The PDK used here is ASAP7 with modified .lib files: the timing, capacitance and power values were changed, while the .lef, .gds and wire RC files are unchanged. All results below are for the modified .lib, and differ from what the original PDK gives.

==> config.mk <==
export PLATFORM = asap7
export DESIGN_NAME = dir_reg_bank
export DESIGN_NICKNAME = d
export VERILOG_FILES = /design/src/rtl/dir_reg_bank.sv
export SDC_FILE = /design/constraint.sdc
export NUM_CORES = 1
export LEC_CHECK = 0
export BC_NLDM_LIB_FILES = /design/modified/asap7sc7p5t_AO_RVT_FF_nldm_211120.lib /design/modified/asap7sc7p5t_INVBUF_RVT_FF_nldm_220122.lib /design/modified/asap7sc7p5t_OA_RVT_FF_nldm_211120.lib /design/modified/asap7sc7p5t_SIMPLE_RVT_FF_nldm_211120.lib /design/modified/asap7sc7p5t_SEQ_RVT_FF_nldm_220123.lib
export BUFFER_PORTS_ARGS = -buffer_cell BUFx2_ASAP7_75t_R
export CORE_MARGIN = 1
export CORE_UTILIZATION = 53
export CORNER = BC
export DETAILED_ROUTE_END_ITERATION = 7
export GPL_ROUTABILITY_DRIVEN = 1
export GPL_TIMING_DRIVEN = 0
export HOLD_SLACK_MARGIN = 3.0
export PLACE_DENSITY = 0.81
export SYNTH_ARGS = -nofsm -noshare
export SYNTH_HDL_FRONTEND = slang
export SYNTH_SLANG_ARGS = --single-unit
==> constraint.sdc <==
# times in ps, capacitances in fF
create_clock -name clk -period 274 [get_ports clk]
set_clock_uncertainty 20 [all_clocks]
set_input_delay 41.1 -clock clk [delete_from_list [all_inputs] [get_ports clk]]
set_output_delay 41.1 -clock clk [all_outputs]
set_load 2 [all_outputs]
==> src/rtl/dir_reg_bank.sv <==
// Direction register bank.
// The bus write strobe comes from another clock domain, so it is synchronized
// and edge-detected. Each write is taken from the A/D/choose_dir_reg values
// sampled on the clock edge that sees the synchronized rising edge.
// All outputs come straight from flops.
module dir_reg_bank #(
    parameter int                N_REGS    = 4,
    parameter int                DATA_W    = 8,
    parameter int                ADDR_W    = 4,
    parameter logic [DATA_W-1:0] RESET_VAL = '0
) (
    input  logic                       clk,
    input  logic                       rst,
    input  logic [ADDR_W-1:0]          A,
    input  logic [DATA_W-1:0]          D,
    input  logic                       strob_in,
    input  logic                       choose_dir_reg,
    output logic [N_REGS-1:0]          strob_out_to_reg,
    output logic [N_REGS*DATA_W-1:0]   dir_q,
    output logic                       wr_ack,
    output logic                       addr_err
);

    // One extra address bit, so that N_REGS = 2**ADDR_W still fits in the compare constant.
    localparam logic [ADDR_W:0] N_REGS_A = (ADDR_W + 1)'(N_REGS);

    logic                     s1_q, s2_q, s3_q;
    logic                     rise;
    logic                     in_range;
    logic                     accept;
    logic                     reject;
    logic [N_REGS-1:0]        sel_d;
    logic [N_REGS-1:0]        strobe_q;
    logic                     ack_q;
    logic                     err_q;
    logic [N_REGS*DATA_W-1:0] regs_q;

    // Two-flop synchronizer for strob_in, plus a history flop for edge detection.
    always_ff @(posedge clk or posedge rst) begin
        if (rst) begin
            s1_q <= 1'b0;
            s2_q <= 1'b0;
            s3_q <= 1'b0;
        end else begin
            s1_q <= strob_in;
            s2_q <= s1_q;
            s3_q <= s2_q;
        end
    end

    // Qualify the edge and decode the target register.
    always_comb begin
        rise     = s2_q & ~s3_q;
        in_range = ({1'b0, A} < N_REGS_A);
        accept   = rise & choose_dir_reg & in_range;
        reject   = rise & choose_dir_reg & ~in_range;
        sel_d    = '0;
        for (int i = 0; i < N_REGS; i++) begin
            sel_d[i] = accept & (A == ADDR_W'(i));
        end
    end

    // Register the strobe, ack and error pulses together with the register update.
    always_ff @(posedge clk or posedge rst) begin
        if (rst) begin
            strobe_q <= '0;
            ack_q    <= 1'b0;
            err_q    <= 1'b0;
            regs_q   <= {N_REGS{RESET_VAL}};
        end else begin
            strobe_q <= sel_d;
            ack_q    <= accept;
            err_q    <= reject;
            for (int i = 0; i < N_REGS; i++) begin
                if (sel_d[i]) begin
                    regs_q[i*DATA_W +: DATA_W] <= D;
                end
            end
        end
    end

    assign strob_out_to_reg = strobe_q;
    assign wr_ack           = ack_q;
    assign addr_err         = err_q;
    assign dir_q            = regs_q;

endmodule

==> asap7_excerpts/config.mk <==
# From asap7/config.mk (excerpt)
# The design's config.mk overrides what is set with ?=.
export DONT_USE_CELLS          = *x1p*_ASAP7* *xp*_ASAP7*
export DONT_USE_CELLS          += SDF* ICG*
export IO_PLACER_H             ?= M4
export IO_PLACER_V             ?= M5
export PLACE_DENSITY ?= 0.60
export MIN_ROUTING_LAYER       ?= M2
export MIN_CLK_ROUTING_LAYER   ?= M4
export MAX_ROUTING_LAYER       ?= M7
==> asap7_excerpts/tech.lef <==
# From asap7/lef/asap7_tech_1x_201209.lef (excerpt)
LAYER M1
  TYPE ROUTING ;
  DIRECTION VERTICAL ;
  PITCH 0.036 ;
  WIDTH 0.018 ;
END M1
LAYER M2
  TYPE ROUTING ;
  DIRECTION HORIZONTAL ;
  WIDTH 0.018 ;
  PITCH 0.045 0.036 ;
END M2
LAYER M3
  TYPE ROUTING ;
  DIRECTION VERTICAL ;
  PITCH 0.036 ;
  WIDTH 0.018 ;
END M3
LAYER M4
  TYPE ROUTING ;
  DIRECTION HORIZONTAL ;
  PITCH 0.048 ;
  WIDTH 0.024 ;
END M4
LAYER M5
  TYPE ROUTING ;
  DIRECTION VERTICAL ;
  PITCH 0.048 ;
  WIDTH 0.024 ;
END M5
LAYER M6
  TYPE ROUTING ;
  DIRECTION HORIZONTAL ;
  PITCH 0.064 ;
  WIDTH 0.032 ;
END M6
LAYER M7
  TYPE ROUTING ;
  DIRECTION VERTICAL ;
  PITCH 0.064 ;
  WIDTH 0.032 ;
  TYPE ROUTING ;
  DIRECTION VERTICAL ;
END M7
# From asap7/lef/asap7sc7p5t_28_R_1x_220121a.lef (excerpt)
SITE asap7sc7p5t
  CLASS CORE ;
  SIZE 0.054 BY 0.270 ;
END asap7sc7p5t
==> asap7_excerpts/setRC.tcl <==
# From asap7/setRC.tcl (excerpt)
# Resistance in kohm and capacitance in fF, per um of wire. Final timing uses extracted values instead.
set_layer_rc -layer M2 -resistance 4.62311E-02 -capacitance 1.84542E-01
set_layer_rc -layer M3 -resistance 3.63251E-02 -capacitance 1.53955E-01
set_layer_rc -layer M4 -resistance 2.03083E-02 -capacitance 1.89434E-01
set_layer_rc -layer M5 -resistance 1.93005E-02 -capacitance 1.71593E-01
set_layer_rc -layer M6 -resistance 1.18619E-02 -capacitance 1.76146E-01
set_layer_rc -layer M7 -resistance 1.25311E-02 -capacitance 1.47030E-01
set_wire_rc -signal -resistance 3.23151E-02 -capacitance 1.73323E-01
set_wire_rc -clock -resistance 5.13971E-02 -capacitance 1.44549E-01
==> asap7_excerpts/modified/cells.lib <==
/* modified .lib: these are not the original PDK's values */
/* An excerpt, not the whole library; the values are the modified ones that the flow read. It holds,
   for a selection of cell families, the type with the most total area after synthesis (run 1). Some
   cells of the worst setup path after layout (run 1) are included. Some of that path's arcs have
   their delay table, with only the index points near the path's slews and loads. The other tables
   are samples, cut to their first index points. All files have the units and conditions of the
   first. Everything else is left out. */
/* /design/modified/asap7sc7p5t_AO_RVT_FF_nldm_211120.lib (modified) */
library (asap7sc7p5t_AO_RVT_FF_nldm_211120) {
  delay_model : table_lookup;
  capacitive_load_unit (1,ff);
  leakage_power_unit : "1pW";
  time_unit : "1ps";
  voltage_unit : "1V";
  nom_voltage : 0.77;
  lu_table_template (delay_template_7x7_x1) {
    variable_1 : input_net_transition;
    variable_2 : total_output_net_capacitance;
  }
  cell (AO21x1_ASAP7_75t_R) {
    area : 0.08748;
    leakage_power () {
      value : 71.3531;
    }
    pin (Y) {
      direction : output;
      function : "(A1 * A2) + (B)";
      timing () {
        related_pin : "A1";
        timing_sense : positive_unate;
        timing_type : combinational;
        cell_rise (delay_template_7x7_x1) {
          index_1 ("5, 10, 20");
          index_2 ("0.72, 1.44");
          values ( \
            "18.2121, 21.5719", \
            "19.5089, 22.8741", \
            "21.656, 25.0827" \
          );
        }
      }
    }
    pin (A1) {
      direction : input;
      capacitance : 0.427806;
    }
    pin (A2) {
      direction : input;
      capacitance : 0.437579;
    }
    pin (B) {
      direction : input;
      capacitance : 0.437779;
    }
  }
}
/* /design/modified/asap7sc7p5t_INVBUF_RVT_FF_nldm_220122.lib (modified) */
library (asap7sc7p5t_INVBUF_RVT_FF_nldm_211120) {
  lu_table_template (delay_template_7x7_x1) {
    variable_1 : input_net_transition;
    variable_2 : total_output_net_capacitance;
  }
  power_lut_template (power_template_7x7_x1) {
    variable_1 : input_transition_time;
    variable_2 : total_output_net_capacitance;
  }
  cell (BUFx6f_ASAP7_75t_R) {
    area : 0.1458;
    leakage_power () {
      value : 399.223;
    }
    pin (Y) {
      direction : output;
      function : "A";
      timing () {
        related_pin : "A";
        timing_sense : positive_unate;
        timing_type : combinational;
        cell_fall (delay_template_7x7_x1) {
          index_1 ("10, 20");
          index_2 ("5.76, 11.52");
          values ( \
            "17.6812, 20.9391", \
            "21.3399, 24.5381" \
          );
        }
      }
    }
    pin (A) {
      direction : input;
      capacitance : 1.02653;
    }
  }
  cell (INVx1_ASAP7_75t_R) {
    area : 0.04374;
    leakage_power () {
      value : 34.5732;
    }
    pin (Y) {
      direction : output;
      function : "!A";
      timing () {
        related_pin : "A";
        timing_sense : negative_unate;
        timing_type : combinational;
        cell_fall (delay_template_7x7_x1) {
          index_1 ("40, 80");
          index_2 ("1.44, 2.88");
          values ( \
            "17.4424, 25.0504", \
            "22.1435, 32.1881" \
          );
        }
      }
      internal_power () {
        related_pin : "A";
        rise_power (power_template_7x7_x1) {
          index_1 ("5, 10");
          index_2 ("0.72, 1.44, 2.88");
          values ( \
            "0.145186, 0.149528, 0.153091", \
            "0.139789, 0.142403, 0.145047" \
          );
        }
      }
    }
    pin (A) {
      direction : input;
      capacitance : 0.587996;
    }
  }
}
/* /design/modified/asap7sc7p5t_OA_RVT_FF_nldm_211120.lib (modified) */
library (asap7sc7p5t_OA_RVT_FF_nldm_211120) {
  lu_table_template (delay_template_7x7_x1) {
    variable_1 : input_net_transition;
    variable_2 : total_output_net_capacitance;
  }
  power_lut_template (power_template_7x7_x1) {
    variable_1 : input_transition_time;
    variable_2 : total_output_net_capacitance;
  }
  cell (OA21x2_ASAP7_75t_R) {
    area : 0.10206;
    leakage_power () {
      value : 105.37;
    }
    pin (Y) {
      direction : output;
      function : "(A1 * B) + (A2 * B)";
      timing () {
        related_pin : "A2";
        timing_sense : positive_unate;
        timing_type : combinational;
        cell_rise (delay_template_7x7_x1) {
          index_1 ("20, 40");
          index_2 ("1.44, 2.88");
          values ( \
            "25.5008, 28.8436", \
            "30.4242, 33.8542" \
          );
        }
      }
      internal_power () {
        related_pin : "B";
        when : "(!A1 * A2)";
        rise_power (power_template_7x7_x1) {
          index_1 ("5, 10, 20");
          index_2 ("1.44, 2.88");
          values ( \
            "0.207834, 0.217452", \
            "0.202186, 0.211166", \
            "0.197634, 0.20406" \
          );
        }
      }
    }
    pin (A1) {
      direction : input;
      capacitance : 0.445217;
    }
    pin (A2) {
      direction : input;
      capacitance : 0.466913;
    }
    pin (B) {
      direction : input;
      capacitance : 0.458151;
    }
  }
}
/* /design/modified/asap7sc7p5t_SIMPLE_RVT_FF_nldm_211120.lib (modified) */
library (asap7sc7p5t_SIMPLE_RVT_FF_nldm_250407) {
  lu_table_template (delay_template_7x7) {
    variable_1 : input_net_transition;
    variable_2 : total_output_net_capacitance;
  }
  cell (AND4x2_ASAP7_75t_R) {
    area : 0.11664;
    cell_leakage_power : 119.664;
    leakage_power () {
      value : 119.664;
    }
    pin (Y) {
      direction : output;
      function : "(A * B * C * D)";
      timing () {
        related_pin : "A";
        timing_sense : positive_unate;
        timing_type : combinational;
        cell_rise (delay_template_7x7) {
          index_1 ("5, 10, 20");
          index_2 ("1.44, 2.88, 5.76");
          values ( \
            "31.2333, 35.525, 42.5011", \
            "32.7741, 37.0609, 44.0375", \
            "36.2284, 40.507, 47.4715" \
          );
        }
      }
    }
    pin (A) {
      direction : input;
      capacitance : 0.472931;
    }
    pin (B) {
      direction : input;
      capacitance : 0.441822;
    }
    pin (C) {
      direction : input;
      capacitance : 0.440184;
    }
    pin (D) {
      direction : input;
      capacitance : 0.452951;
    }
  }
  cell (NAND2x1_ASAP7_75t_R) {
    area : 0.08748;
    cell_leakage_power : 91.2785;
    leakage_power () {
      value : 91.2785;
    }
    pin (Y) {
      direction : output;
      function : "(!A) + (!B)";
      timing () {
        related_pin : "A";
        timing_sense : negative_unate;
        timing_type : combinational;
        cell_rise (delay_template_7x7) {
          index_1 ("5, 10");
          index_2 ("0.72, 1.44");
          values ( \
            "7.057, 8.87905", \
            "8.54852, 10.3815" \
          );
        }
      }
    }
    pin (A) {
      direction : input;
      capacitance : 0.722917;
    }
    pin (B) {
      direction : input;
      capacitance : 0.723969;
    }
  }
  cell (NOR2x2_ASAP7_75t_R) {
    area : 0.1458;
    cell_leakage_power : 134.87;
    leakage_power () {
      value : 134.87;
    }
    pin (Y) {
      direction : output;
      function : "(!A * !B)";
      timing () {
        related_pin : "B";
        timing_sense : negative_unate;
        timing_type : combinational;
        cell_rise (delay_template_7x7) {
          index_1 ("5, 10, 20, 40");
          index_2 ("5.76, 11.52");
          values ( \
            "15.322, 24.9669", \
            "17.2913, 26.9684", \
            "21.3366, 31.0632", \
            "27.2706, 39.1033" \
          );
        }
      }
    }
    pin (A) {
      direction : input;
      capacitance : 1.64448;
    }
    pin (B) {
      direction : input;
      capacitance : 1.73673;
    }
  }
  cell (OR2x2_ASAP7_75t_R) {
    area : 0.08748;
    cell_leakage_power : 120.683;
    leakage_power () {
      value : 120.683;
    }
    pin (Y) {
      direction : output;
      function : "(A) + (B)";
    }
    pin (A) {
      direction : input;
      capacitance : 0.585601;
    }
    pin (B) {
      direction : input;
      capacitance : 0.583483;
    }
  }
  cell (OR5x1_ASAP7_75t_R) {
    area : 0.11664;
    pin (Y) {
      direction : output;
      function : "(A) + (B) + (C) + (D) + (E)";
      timing () {
        related_pin : "A";
        timing_sense : positive_unate;
        timing_type : combinational;
        cell_fall (delay_template_7x7) {
          index_1 ("10, 20, 40, 80");
          index_2 ("0.72, 1.44");
          values ( \
            "32.5335, 36.5425", \
            "35.6957, 39.7039", \
            "41.9895, 46.0698", \
            "51.444, 55.405" \
          );
        }
      }
    }
    pin (A) {
      direction : input;
      capacitance : 0.578687;
    }
    pin (B) {
      direction : input;
      capacitance : 0.532928;
    }
    pin (C) {
      direction : input;
      capacitance : 0.530883;
    }
    pin (D) {
      direction : input;
      capacitance : 0.531298;
    }
    pin (E) {
      direction : input;
      capacitance : 0.572882;
    }
  }
  cell (TIEHIx1_ASAP7_75t_R) {
    area : 0.04374;
    cell_leakage_power : 1.21078;
    leakage_power () {
      value : 1.21078;
    }
    pin (H) {
      direction : output;
      function : "1";
    }
  }
}
/* /design/modified/asap7sc7p5t_SEQ_RVT_FF_nldm_220123.lib (modified) */
library (asap7sc7p5t_SEQ_RVT_FF_nldm_220123) {
  lu_table_template (delay_template_7x7) {
    variable_1 : input_net_transition;
    variable_2 : total_output_net_capacitance;
  }
  power_lut_template (passive_power_template_7x1) {
    variable_1 : input_transition_time;
  }
  cell (DFFASRHQNx1_ASAP7_75t_R) {
    area : 0.37908;
    leakage_power () {
      value : 215.458;
    }
    pin (QN) {
      direction : output;
      function : "IQN";
      timing () {
        related_pin : "CLK";
        timing_sense : non_unate;
        timing_type : rising_edge;
        cell_rise (delay_template_7x7) {
          index_1 ("20, 40");
          index_2 ("1.44, 2.88");
          values ( \
            "70.6405, 79.8549", \
            "76.8447, 86.0617" \
          );
        }
      }
    }
    pin (CLK) {
      direction : input;
      capacitance : 0.4629;
      internal_power () {
        when : "(!D * !RESETN * !SETN * !QN)";
        rise_power (passive_power_template_7x1) {
          index_1 ("5, 10");
          values ( \
            "0.32112, 0.316474" \
          );
        }
      }
    }
    pin (D) {
      direction : input;
      capacitance : 0.573555;
    }
    pin (RESETN) {
      direction : input;
      capacitance : 0.738676;
    }
    pin (SETN) {
      direction : input;
      capacitance : 1.0713;
    }
    ff (IQN,IQNN) {
      clear : "!SETN";
      clocked_on : "CLK";
      next_state : "!D";
      preset : "!RESETN";
    }
  }
}
Results with the modified .lib:
# Yosys cells after proc, flatten, opt, wreduce, memory -nomap -nowiden

Cells that the tools add are included.

Register bits: 41
Latch bits: 0
Memory bits (writable): 0
Bits in read-only memories: 0
Input bits: 16
Output and inout bits: 38
Logic and storage cells: 25
Memories: 0

Add/sub/neg operators: 0
$mul: 0
Div/mod/pow operators: 0
Order comparisons: 1
Equality and inequality tests: 3
Shift operators: 0
Muxes and demuxes: 0
Bitwise operators: 10
Reductions and logical operators: 1

Operators by type and width:

| operator                                                    | count |
|---|---|
| AND 1 bit                                                   | 8 |
| equality test 4 x 2 -> 1 bit (second input constant)        | 2 |
| equality test 4 x 1 -> 1 bit (second input constant)        | 1 |
| logical NOT 4 bit                                           | 1 |
| less-than comparator 4 x 3 -> 1 bit (second input constant) | 1 |
| NOT 1 bit                                                   | 2 |

# Longest topological paths before layout

Gate-level depths: netlist (run 1).

Depth after elaboration: 5
Mapped depth: 5
Gate-level depth less buffers: 4

# Worst setup path after synthesis (run 1)

OpenSTA, ideal clock, no wires.

Kind: register to register
Start point: register s2_q
End point: register regs_q[10] (netlist: dir_q[10])
Setup time: 23.5 ps
Arrival time: 186.3 ps
Data required time: 230.5 ps
Path slack: 44.2 ps
Stages on the path, launching flop included: 5
Path buffers: 0
Period minus slack after synthesis: 229.8 ps
Cell sequence: DFFASRHQNx1 -> INVx2 -> AND5x1 -> AO21x1 -> OA21x2

Cells in the longest elaborated chain, start to end: 4

RTL lines:

| element                  | line | source |
|---|---|---|
| start: declaration       | 27   | `logic s1_q, s2_q, s3_q;` |
| start signal: assignment | 46   | `s2_q <= s1_q;` |
| AND 1 bit                | 53   | `rise = s2_q & ~s3_q;` |
| AND 1 bit (2 in a row)   | 55   | `accept = rise & choose_dir_reg & in_range;` |
| AND 1 bit                | 59   | `sel_d[i] = accept & (A == ADDR_W'(i));` |
| end signal: assignment   | 69   | `regs_q <= {N_REGS{RESET_VAL}};` |
| end: declaration         | 36   | `logic [N_REGS*DATA_W-1:0] regs_q;` |

No other way between the ends.
A chain may end at the register's enable or synchronous reset.

# Worst setup path after layout (run 1)

Start point: register s3_q
End point: register regs_q[22] (netlist: dir_q[22])

Cells in the longest elaborated chain, start to end: 5

RTL lines:

| element                  | line | source |
|---|---|---|
| start: declaration       | 27   |  |
| start signal: assignment | 47   | `s3_q <= s2_q;` |
| NOT 1 bit                | 53   |  |
| AND 1 bit                | 53   |  |
| AND 1 bit (2 in a row)   | 55   |  |
| AND 1 bit                | 59   |  |
| named net sel_d[2]       | 32   | `logic [N_REGS-1:0] sel_d;` |

The timed path passes the listed nets, and every way through them passes these cells.

# Cells and area after synthesis (run 1), for the excerpt's cell types

Instances and area:

| cell type                     | count | total area (um^2) |
|---|---|---|
| DFFASRHQNx1                   | 41    | 15.542 |
| OA21x2                        | 32    | 3.266 |
| INVx1                         | 46    | 2.012 |
| NAND2x1                       | 10    | 0.875 |
| OR2x2                         | 9     | 0.787 |
| AO21x1                        | 8     | 0.700 |
| BUFx6f                        | 2     | 0.292 |
| OR5x1                         | 2     | 0.233 |
| NOR2x2                        | 1     | 0.146 |
| AND4x2                        | 1     | 0.117 |
| TIEHIx1                       | 1     | 0.044 |
| types not in the excerpt (10) | 19    | 1.793 |
| total                         | 172   | 25.807 |

# Cell delays on the worst setup path of the routed design (run 1)

With extracted wires. A load is pins plus wire; the timer also models wire resistance, so a delay can differ from the table's value at that load.

Kind: register to register
Clock arrival at the launching flip-flop: 43.1 ps

Arc by arc:

| cell type   | arc     | edges      | wire delay to the input (ps) | input transition (ps) | fanout | load (fF) | cell delay (ps) | arrival at the output (ps) |
|---|---|---|---|---|---|---|---|---|
| DFFASRHQNx1 | CLK->QN | rise->rise | 0.0                          | 26.3                  | 4      | 2.55      | 79.6            | 122.6 |
| INVx1       | A->Y    | rise->fall | 0.3                          | 40.5                  | 3      | 2.15      | 21.2            | 144.2 |
| OR5x1       | A->Y    | fall->fall | 0.2                          | 27.2                  | 1      | 1.20      | 40.6            | 184.9 |
| BUFx6f      | A->Y    | fall->fall | 0.1                          | 18.2                  | 10     | 9.63      | 22.2            | 207.3 |
| NOR2x2      | B->Y    | fall->rise | 0.9                          | 15.3                  | 9      | 5.77      | 19.0            | 227.2 |
| OA21x2      | A2->Y   | rise->rise | 1.4                          | 28.9                  | 1      | 0.84      | 26.3            | 254.8 |

Arrival time: 254.9 ps
Data required time: 279.5 ps
Path slack: 24.5 ps

Results with the modified .lib:
==> out/metrics.csv, run 1 <==
metric,value,unit
Worst Hold Class,primary input to asynchronous set/reset pin,
total global-route track usage,8.05,%
first-pass GRT wire length,772,um
hold buffers post-CTS,14,
GP Congestion,0.509,
Resize count post-CTS,0,
Initial Util,55.3,%
global route overflow,0,
height of the die,8.98,um
Cells after Synth,172,
dpl hpwl,350,um
M3 WL,236,um
Final Hold Vio Count,0,
vias in the first global route,1741,
final WL,484,um
Slew @ Worst Pin,89.9,ps
WP data arrival,255,ps
Vias/cell,5.31,
number of routed nets with antenna violations,0,
Clock Tree Root,BUFx2,
placed cells,315,
layout cell share with drive strength beyond 1,44.7,%
VDD IR max,2.59,mV
area delta synth->final,36.1,%
"Max stage delay cell, worst path",DFFASRHQNx1,
final non-filler cell area,35.1,sq um
buffers plus inverters on the worst setup path,2,
LEAKAGE,20.4,nW
CP top delay family,flip-flops,
Port Buf Inserts,53,
crit share post-route,91.0,%
drt pass-1 iters,2,
crit path time final,249,ps
DRC viols,0,
"worst slack, placed",31.5,ps
I/O pin total,54,
post-CTS setup buffer count,0,
final-report setup violation count,0,
Clock transition at path regs,27,ps
Worst-Skew Late Latency,44,ps
H-tree depth,2,
distinct cell type count after synthesis,21,
max_cap viols,0,
setup_tns,0,ps
Crit path required time,279,ps
status,completed,
crit-path max cell delay,80,ps
Die Wd,8.98,um
WS Path Type,flop to flop,
synthesized area,25.8,sq um
placed instance area,32.9,sq um
M2 WL,157,um
Synth Register Bits,41,
clock sink count,41,
via count,1810,
Post-Layout Cell Count,341,
Largest register FFs,32,
Critical Path Fanout Max,10,
WL M4,61,um
# diodes,0,
largest net degree at the start of global routing,42,
max-slew violation count,0,
CP startpoint kind,flop,
max-slew headroom at the worst pin,71.9,%
final hold slack,5.33,ps
core area,46.7,sq um
Final Worst Setup Slack,24.5,ps
CP endpoint kind,flop,
row count,25,
Final nets,306,
Pwr Density,13200,nW/um^2
CTS max path bufs,2,
initial DRC count,9,
CTS tree,done,
RSZ-0062 raised after global routing,no,
DR WL/cell,1.42,um
CTS Buf Count,5,
max frequency,4010,MHz
"Seq/Total Area, Yosys",60.2,%
crit path cell chain,INVx1 > OR5x1 > BUFx6f > NOR2x2 > OA21x2,
die footprint,80.6,sq um
syn_area_per_cell,0.150,sq um
yosys warns,1,
## cell usage in the layout, fill, tap and decap left out
master | netlist | layout
BUFx2 | 0 | 74
INVx1 | 46 | 46
DFFASRHQNx1 | 41 | 41
TIEHIx1 | 1 | 41
OA21x2 | 32 | 32
NAND2x1 | 10 | 10
OR2x2 | 9 | 9
OR3x1 | 8 | 8
AO21x1 | 8 | 8
BUFx4 | 1 | 4
BUFx6f | 2 | 3
OR5x1 | 2 | 2
BUFx3 | 2 | 2
OR4x1 | 2 | 2
INVx2 | 1 | 1
OR2x6 | 1 | 1
NOR2x2 | 1 | 1
NOR2x1 | 1 | 1
AND5x1 | 1 | 1
INVx3 | 1 | 1
AND4x2 | 1 | 1
AND4x1 | 1 | 1
BUFx12f | 0 | 1
## power breakdown
part	leakage, nW	switching (W)	total [W]	internal [W]
Sequential	5.29	0.0000114	0.000225	0.000214
Combinational	14.5	0.0000707	0.000140	0.0000693
Clock	0.682	0.0000617	0.0000979	0.0000362
Total	20.4	0.000144	0.000463	0.000319
## layer usage
layer,share of wire (%),global-route usage [%]
M7,0,0
M6,0,0
M5,5.8,3.79
M4,13,4.04
M3,49,16.2
M2,32,15.6
## worst reg2reg max path, stage delays in order, from the launching register on
cell and delay, ps:
DFFASRHQNx1 80, INVx1 22, OR5x1 41, BUFx6f 22, NOR2x2 20, OA21x2 28
## per-stage QoR
| step | total power (W) | utilization, % |
|---|---|---|
| finish | 0.000463 | 75.3 |
| global route | 0.000480 | 75.3 |
| CTS | 0.000464 | 74.1 |
| detailed placement | 0.000366 | 70.5 |
| global placement | 0.000365 | 70.5 |
| floorplan | 0.000323 | - |
## cells by family (layout without fill, tap and decap cells)
group           count (synthesis)  count (layout)  synth area share [%]
simple gates                   37              37                  13.7
buf+inv                        53             132                  10.5
compound gates                 40              40                  15.4
other cells                     1              41                 0.169
flops                          41              41                  60.2
## cell usage after synthesis (all sizes together)
cell type  number  share of area [%]
OR3             8                2.7
INV            48                8.3
OR2            10                3.7
OR5             2               0.90
AO21            8                2.7
DFFASRHQN      41                 60
AND4            2               0.85
AND5            1               0.45
TIEHI           1               0.17
OA21           32                 13
NAND2          10                3.4
BUF             5                2.2
OR4             2               0.79
NOR2            2               0.90
## final cells by class
class / count / area (sq um)
multi-input combinational: 77 / 7.51
buffer: 5 / 0.569
timing repair buffer: 71 / 5.44
clock buffer: 8 / 0.671
sequential: 41 / 15.5
tap: 50 / 1.46
tie: 41 / 1.79
fill: 235 / 11.5
inverter: 48 / 2.14
## worst paths after layout
path / start / endpoint / slack, ps / cells past startpoint
max: s3_q / dir_q[22] / 25 / 5
min: rst / s1_q / 5 / 4
max reg2reg: s3_q / dir_q[22] / 25 / 5
min reg2reg: s1_q / s2_q / 29 / 1
max in group asynchronous: rst / s3_q / 137 / 6
min in group clk: D[6] / dir_q[30] / 6 / 3
Power figures use the tool's default switching activity.
==> run 2, diff against run 1 <==
- CTS_BUF_LIST: default -> BUFx4_ASAP7_75t_R BUFx8_ASAP7_75t_R BUFx16f_ASAP7_75t_R
Results with the modified .lib:
==> out/metrics.csv, run 2 (synthesis gave the netlist of run 1 again) <==
metric,value,unit,change
R2R Path End,dir_q[17],,
max frequency,4020,MHz,+0.40%
crit-path max cell delay,77,ps,-3 ps
CTS tree,done,,
LEAKAGE,20.7,nW,+1.2%
DRC viols,0,,unchanged
crit path capture,dir_q[17],,
WS Path Type,flop to flop,,
number of cells on the worst reg-to-reg path,5,,unchanged
Port Buf Inserts,53,,unchanged
H-tree depth,2,,unchanged
"commonest cells after routing, fill and taps aside","BUFx2 (69), INVx1 (46), DFFASRHQNx1 (41), TIEHIx1 (41), OA21x2 (32)",,
Crit Reg-Reg Startpoint,s3_q,,
CP endpoint kind,flop,,
Initial Util,55.3,%,unchanged
core area,46.7,sq um,unchanged
I/O pin total,54,,unchanged
row count,25,,unchanged
Vias/cell,5.29,,-0.39%
"worst slack, placed",31.5,ps,unchanged
Crit path required time,282,ps,+2 ps
drt pass-1 iters,2,,unchanged
Clock Tree Root,BUFx4,,
Fillers,233,,-0.85%
Final Hold Vio Count,0,,unchanged
clock sink count,41,,unchanged
crit path time final,248,ps,-0.992 ps
hold_sp,D[6],,
max-slew headroom at the worst pin,71.9,%,about the same
Pwr Density,13500,nW/um^2,+2.6%
CP startpoint kind,flop,,
final WL,482,um,-0.41%
via count,1803,,-0.39%
crit share post-route,90.7,%,-0.36 points
max_cap viols,0,,unchanged
crit path cell chain,INVx1 > OR5x1 > BUFx6f > NOR2x2 > OA21x2,,
"Max stage delay cell, worst path",DFFASRHQNx1,,
CTS max path bufs,2,,unchanged
VDD IR max,2.98,mV,+15%
post-CTS setup buffer count,0,,unchanged
status,completed,,
max-slew violation count,0,,unchanged
largest net degree at the start of global routing,42,,unchanged
dpl hpwl,350,um,unchanged
setup_tns,0,ps,unchanged
die footprint,80.6,sq um,unchanged
RSZ-0062 raised after global routing,no,,
Clock transition at path regs,19,ps,-8 ps
global route overflow,0,,unchanged
layout cell share with drive strength beyond 1,44.7,%,unchanged
Die Wd,8.98,um,unchanged
"commonest non-fill, non-tap cell in the layout",BUFx2,,
CTS Buf Count,5,,unchanged
area delta synth->final,36.7,%,
Largest register FFs,32,,unchanged
GP Congestion,0.509,,unchanged
Worst-Skew Late Latency,47,ps,+4 ps
DR WL/cell,1.41,um,-0.41%
vias in the first global route,1742,,+0.057%
Final Worst Setup Slack,25.5,ps,+0.992 ps
total global-route track usage,7.93,%,-0.11 points
Worst Hold Class,primary input to flop,,
Critical Path Fanout Max,10,,unchanged
Final nets,306,,unchanged
WP data arrival,256,ps,about the same
Crit. Startpoint,s3_q,,
Slew @ Worst Pin,89.9,ps,-0.0446 ps
height of the die,8.98,um,unchanged
first-pass GRT wire length,771,um,-0.13%
R2R setup slack,26,ps,about the same
final-report setup violation count,0,,unchanged
initial DRC count,13,,+4
# diodes,0,,unchanged
number of routed nets with antenna violations,0,,unchanged
==> run 2: worst max-delay path: cells and delay by family, from the launching register on <==
family / cells / cell delay (ps)
buffers and inverters: 2 / 43
DFF: 1 / 77
and+or+nand+nor: 2 / 59
AOI/OAI and AO/OA: 1 / 27
==> run 2: final cells by class <==
| class | count | area (sq um) | area share (%) |
|---|---|---|---|
| plain buffers | 5 | 0.569 | 1.61 |
| clock buffers | 8 | 0.816 | 2.32 |
| inverters | 48 | 2.14 | 6.08 |
| multi-input cells | 77 | 7.51 | 21.3 |
| flip-flops and latches | 41 | 15.5 | 44.1 |
| well taps | 50 | 1.46 | 4.13 |
| tie cells | 41 | 1.79 | 5.08 |
| repair buffers | 71 | 5.44 | 15.4 |
==> run 2: per-stage QoR <==
step           std cells  cell area [sq um]  total power (W)  utilization, %  hold slack [ps]
6_report             341               35.3         0.000477            75.6             3.95
5_1_grt              341               35.3         0.000494            75.6             3.70
4_1_cts              337               34.7         0.000478            74.4             4.46
3_5_place_dp         315               32.9         0.000366            70.5             18.8
3_3_place_gp         315               32.9         0.000365            70.5             18.6
2_1_floorplan        212               27.6         0.000323               -             5.34
==> run 2: layer usage <==
metal / part of all wire [%] / global-route usage [%] / routed length [um] / up-vias
M4: 13 / 3.73 / 63 / 34
M6: 0 / 0 / 0 / 0
M5: 5.4 / 3.13 / 26 / 0
M3: 49 / 16.3 / 237 / 119
M2: 32 / 15.7 / 155 / 929
M1: - / - / - / 721
M7: 0 / 0 / 0 / -
==> run 2: how the worst min path moves through the flow <==
stage | endpoint | slack (ps) | cells after the start
after global routing | dir_q[30] | 4 | 3
after CTS | dir_q[8] | 4 | 3
after global placement | s1_q | 19 | 1
final | dir_q[30] | 4 | 3
after floorplan | s1_q | 5 | 0
after detailed placement | s1_q | 19 | 1
==> run 2: repair_timing <==
item                      in CTS  in global routing
hold endpoints to repair      19                 10
hold buffers                  14                  2
resized for setup              0                  0
==> run 2: report_power, final <==
part / internal, W / total, W / switching [W] / leakage, nW
sequential: 0.000214 / 0.000226 / 0.0000115 / 5.29
clock: 0.0000499 / 0.000111 / 0.0000615 / 0.932
combinational: 0.0000693 / 0.000140 / 0.0000708 / 14.5
==> run 3, diff against run 2 <==
- CORE_UTILIZATION: 53 -> 57
- CTS_CLUSTER_SIZE: default -> 40
- PLACE_DENSITY: 0.81 -> 0.86
- clock period: 274 -> 300 ps (I/O delays scaled with it)
Results with the modified .lib:
==> out/metrics.csv, run 3 (synthesis gave the netlist of run 1 again) <==
metric,value,unit,change
CTS max path bufs,2,,unchanged
CTS tree,done,,
Initial Util,59.5,%,+4.2 points
WP data arrival,256,ps,about the same
RSZ-0062 raised after global routing,no,,
largest net degree at the start of global routing,42,,unchanged
dpl hpwl,344,um,-1.6%
Fillers,226,,-3.0%
drt pass-1 iters,2,,unchanged
placed cells,313,,-0.63%
Vias/cell,5.42,,+2.5%
Worst-Skew Late Latency,48,ps,about the same
"worst slack, placed",57.8,ps,+26.3 ps
die footprint,76.2,sq um,-5.5%
H-tree depth,2,,unchanged
via count,1838,,+1.9%
Clock transition at path regs,18,ps,about the same
Worst Hold Class,primary input to asynchronous set/reset pin,,
"commonest cells after routing, fill and taps aside","BUFx2 (69), INVx1 (46), DFFASRHQNx1 (41), TIEHIx1 (41), OA21x2 (32)",,
total global-route track usage,8.21,%,+0.27 points
# diodes,0,,unchanged
CTS Buf Count,5,,unchanged
Critical Path Fanout Max,9,,-1
FF/Latch Area,15.5,sq um,unchanged
core area,43.4,sq um,-7.0%
max frequency,4030,MHz,+0.15%
post-CTS setup buffer count,0,,unchanged
Clock Tree Root,BUFx4,,
first-pass GRT wire length,790,um,+2.5%
global route overflow,0,,unchanged
vias in the first global route,1753,,+0.63%
initial DRC count,17,,+4
Final nets,306,,unchanged
max_cap viols,0,,unchanged
final WL,471,um,-2.3%
WS Path Type,flop to flop,,
final-report setup violation count,0,,unchanged
max-slew headroom at the worst pin,78.4,%,+6.5 points
status,completed,,
LEAKAGE,20.7,nW,+0.17%
Final Hold Vio Count,0,,unchanged
post-layout util,81.2,%,+5.6 points
Final Worst Setup Slack,51.9,ps,+26.4 ps
number of routed nets with antenna violations,0,,unchanged
"commonest non-fill, non-tap cell in the layout",BUFx2,,
crit path time final,248,ps,-0.378 ps
DR WL/cell,1.39,um,-1.7%
VDD IR max,3.46,mV,+16%
Pwr Density,12100,nW/um^2,-10%
Port Buf Inserts,53,,unchanged
clock sink count,41,,unchanged
Multi-input gate area,7.51,sq um,unchanged
height of the die,8.73,um,-2.8%
row count,24,,-4.0%
CP startpoint kind,flop,,
Crit path required time,308,ps,+26 ps
DRC viols,0,,unchanged
Post-Layout Cell Count,339,,-0.59%
CP endpoint kind,flop,,
layout cell share with drive strength beyond 1,44.7,%,unchanged
Slew @ Worst Pin,69.1,ps,-20.8 ps
GP Congestion,0.502,,-1.4%
setup_tns,0,ps,unchanged
Die Wd,8.73,um,-2.8%
max-slew violation count,0,,unchanged
Largest register FFs,32,,unchanged
crit share post-route,82.7,%,-8.0 points
I/O pin total,54,,unchanged
final hold slack,5.22,ps,+1.27 ps
area delta synth->final,36.6,%,about the same
==> run 3: layer usage <==
layer	routed length (um)	share of wire, %	global-route usage [%]
M4	64	14	3.49
M5	30	6.4	4.15
M2	157	33	17.4
M6	0	0	0
M7	0	0	0
M3	219	46	15.5
==> run 3: path summary, 6_finish.rpt <==
path	to	cells after the start	from	slack, ps
worst max-delay path	dir_q[13]	4	s2_q	52
worst min-delay path	s1_q	4	rst	5
worst max register to register	dir_q[13]	4	s2_q	52
worst min register to register	s2_q	1	s1_q	29
max in group asynchronous	dir_q[4]	6	rst	174
min in group clk	dir_q[28]	3	D[4]	8
==> run 3: worst max-delay path: stages, from the launching register on <==
cell         delay, ps
DFFASRHQNx1         81
INVx2               19
AND5x1              56
AO21x1              29
OA21x2              22
==> run 3: power by group <==
group | internal [W] | switching (W)
clock network | 0.0000363 | 0.0000582
logic | 0.0000637 | 0.0000641
registers | 0.000196 | 0.0000104
==> run 3: area by class of cell <==
class                           count  area share [%]
Buffer                              5            1.61
Tap cell                           48            3.97
Clock buffer                        6            1.74
Timing Repair Buffer               71            15.8
Tie cell                           41            5.09
Clock inverter                      2           0.331
Multi-Input combinational cell     77            21.3
Sequential cell                    41            44.1
Inverter                           48            6.08
==> run 3: timing repair <==
item,CTS,global route
endpoints found under the hold margin,19,7
gates resized for setup,0,0
hold buffers,14,2
==> run 3: metrics by stage <==
step           cell area, sq um  total power, W
2_1_floorplan              27.6        0.000295
3_3_place_gp               32.8        0.000333
3_5_place_dp               32.8        0.000334
4_1_cts                    34.6        0.000429
5_1_grt                    35.2        0.000443
6_report                   35.2        0.000428
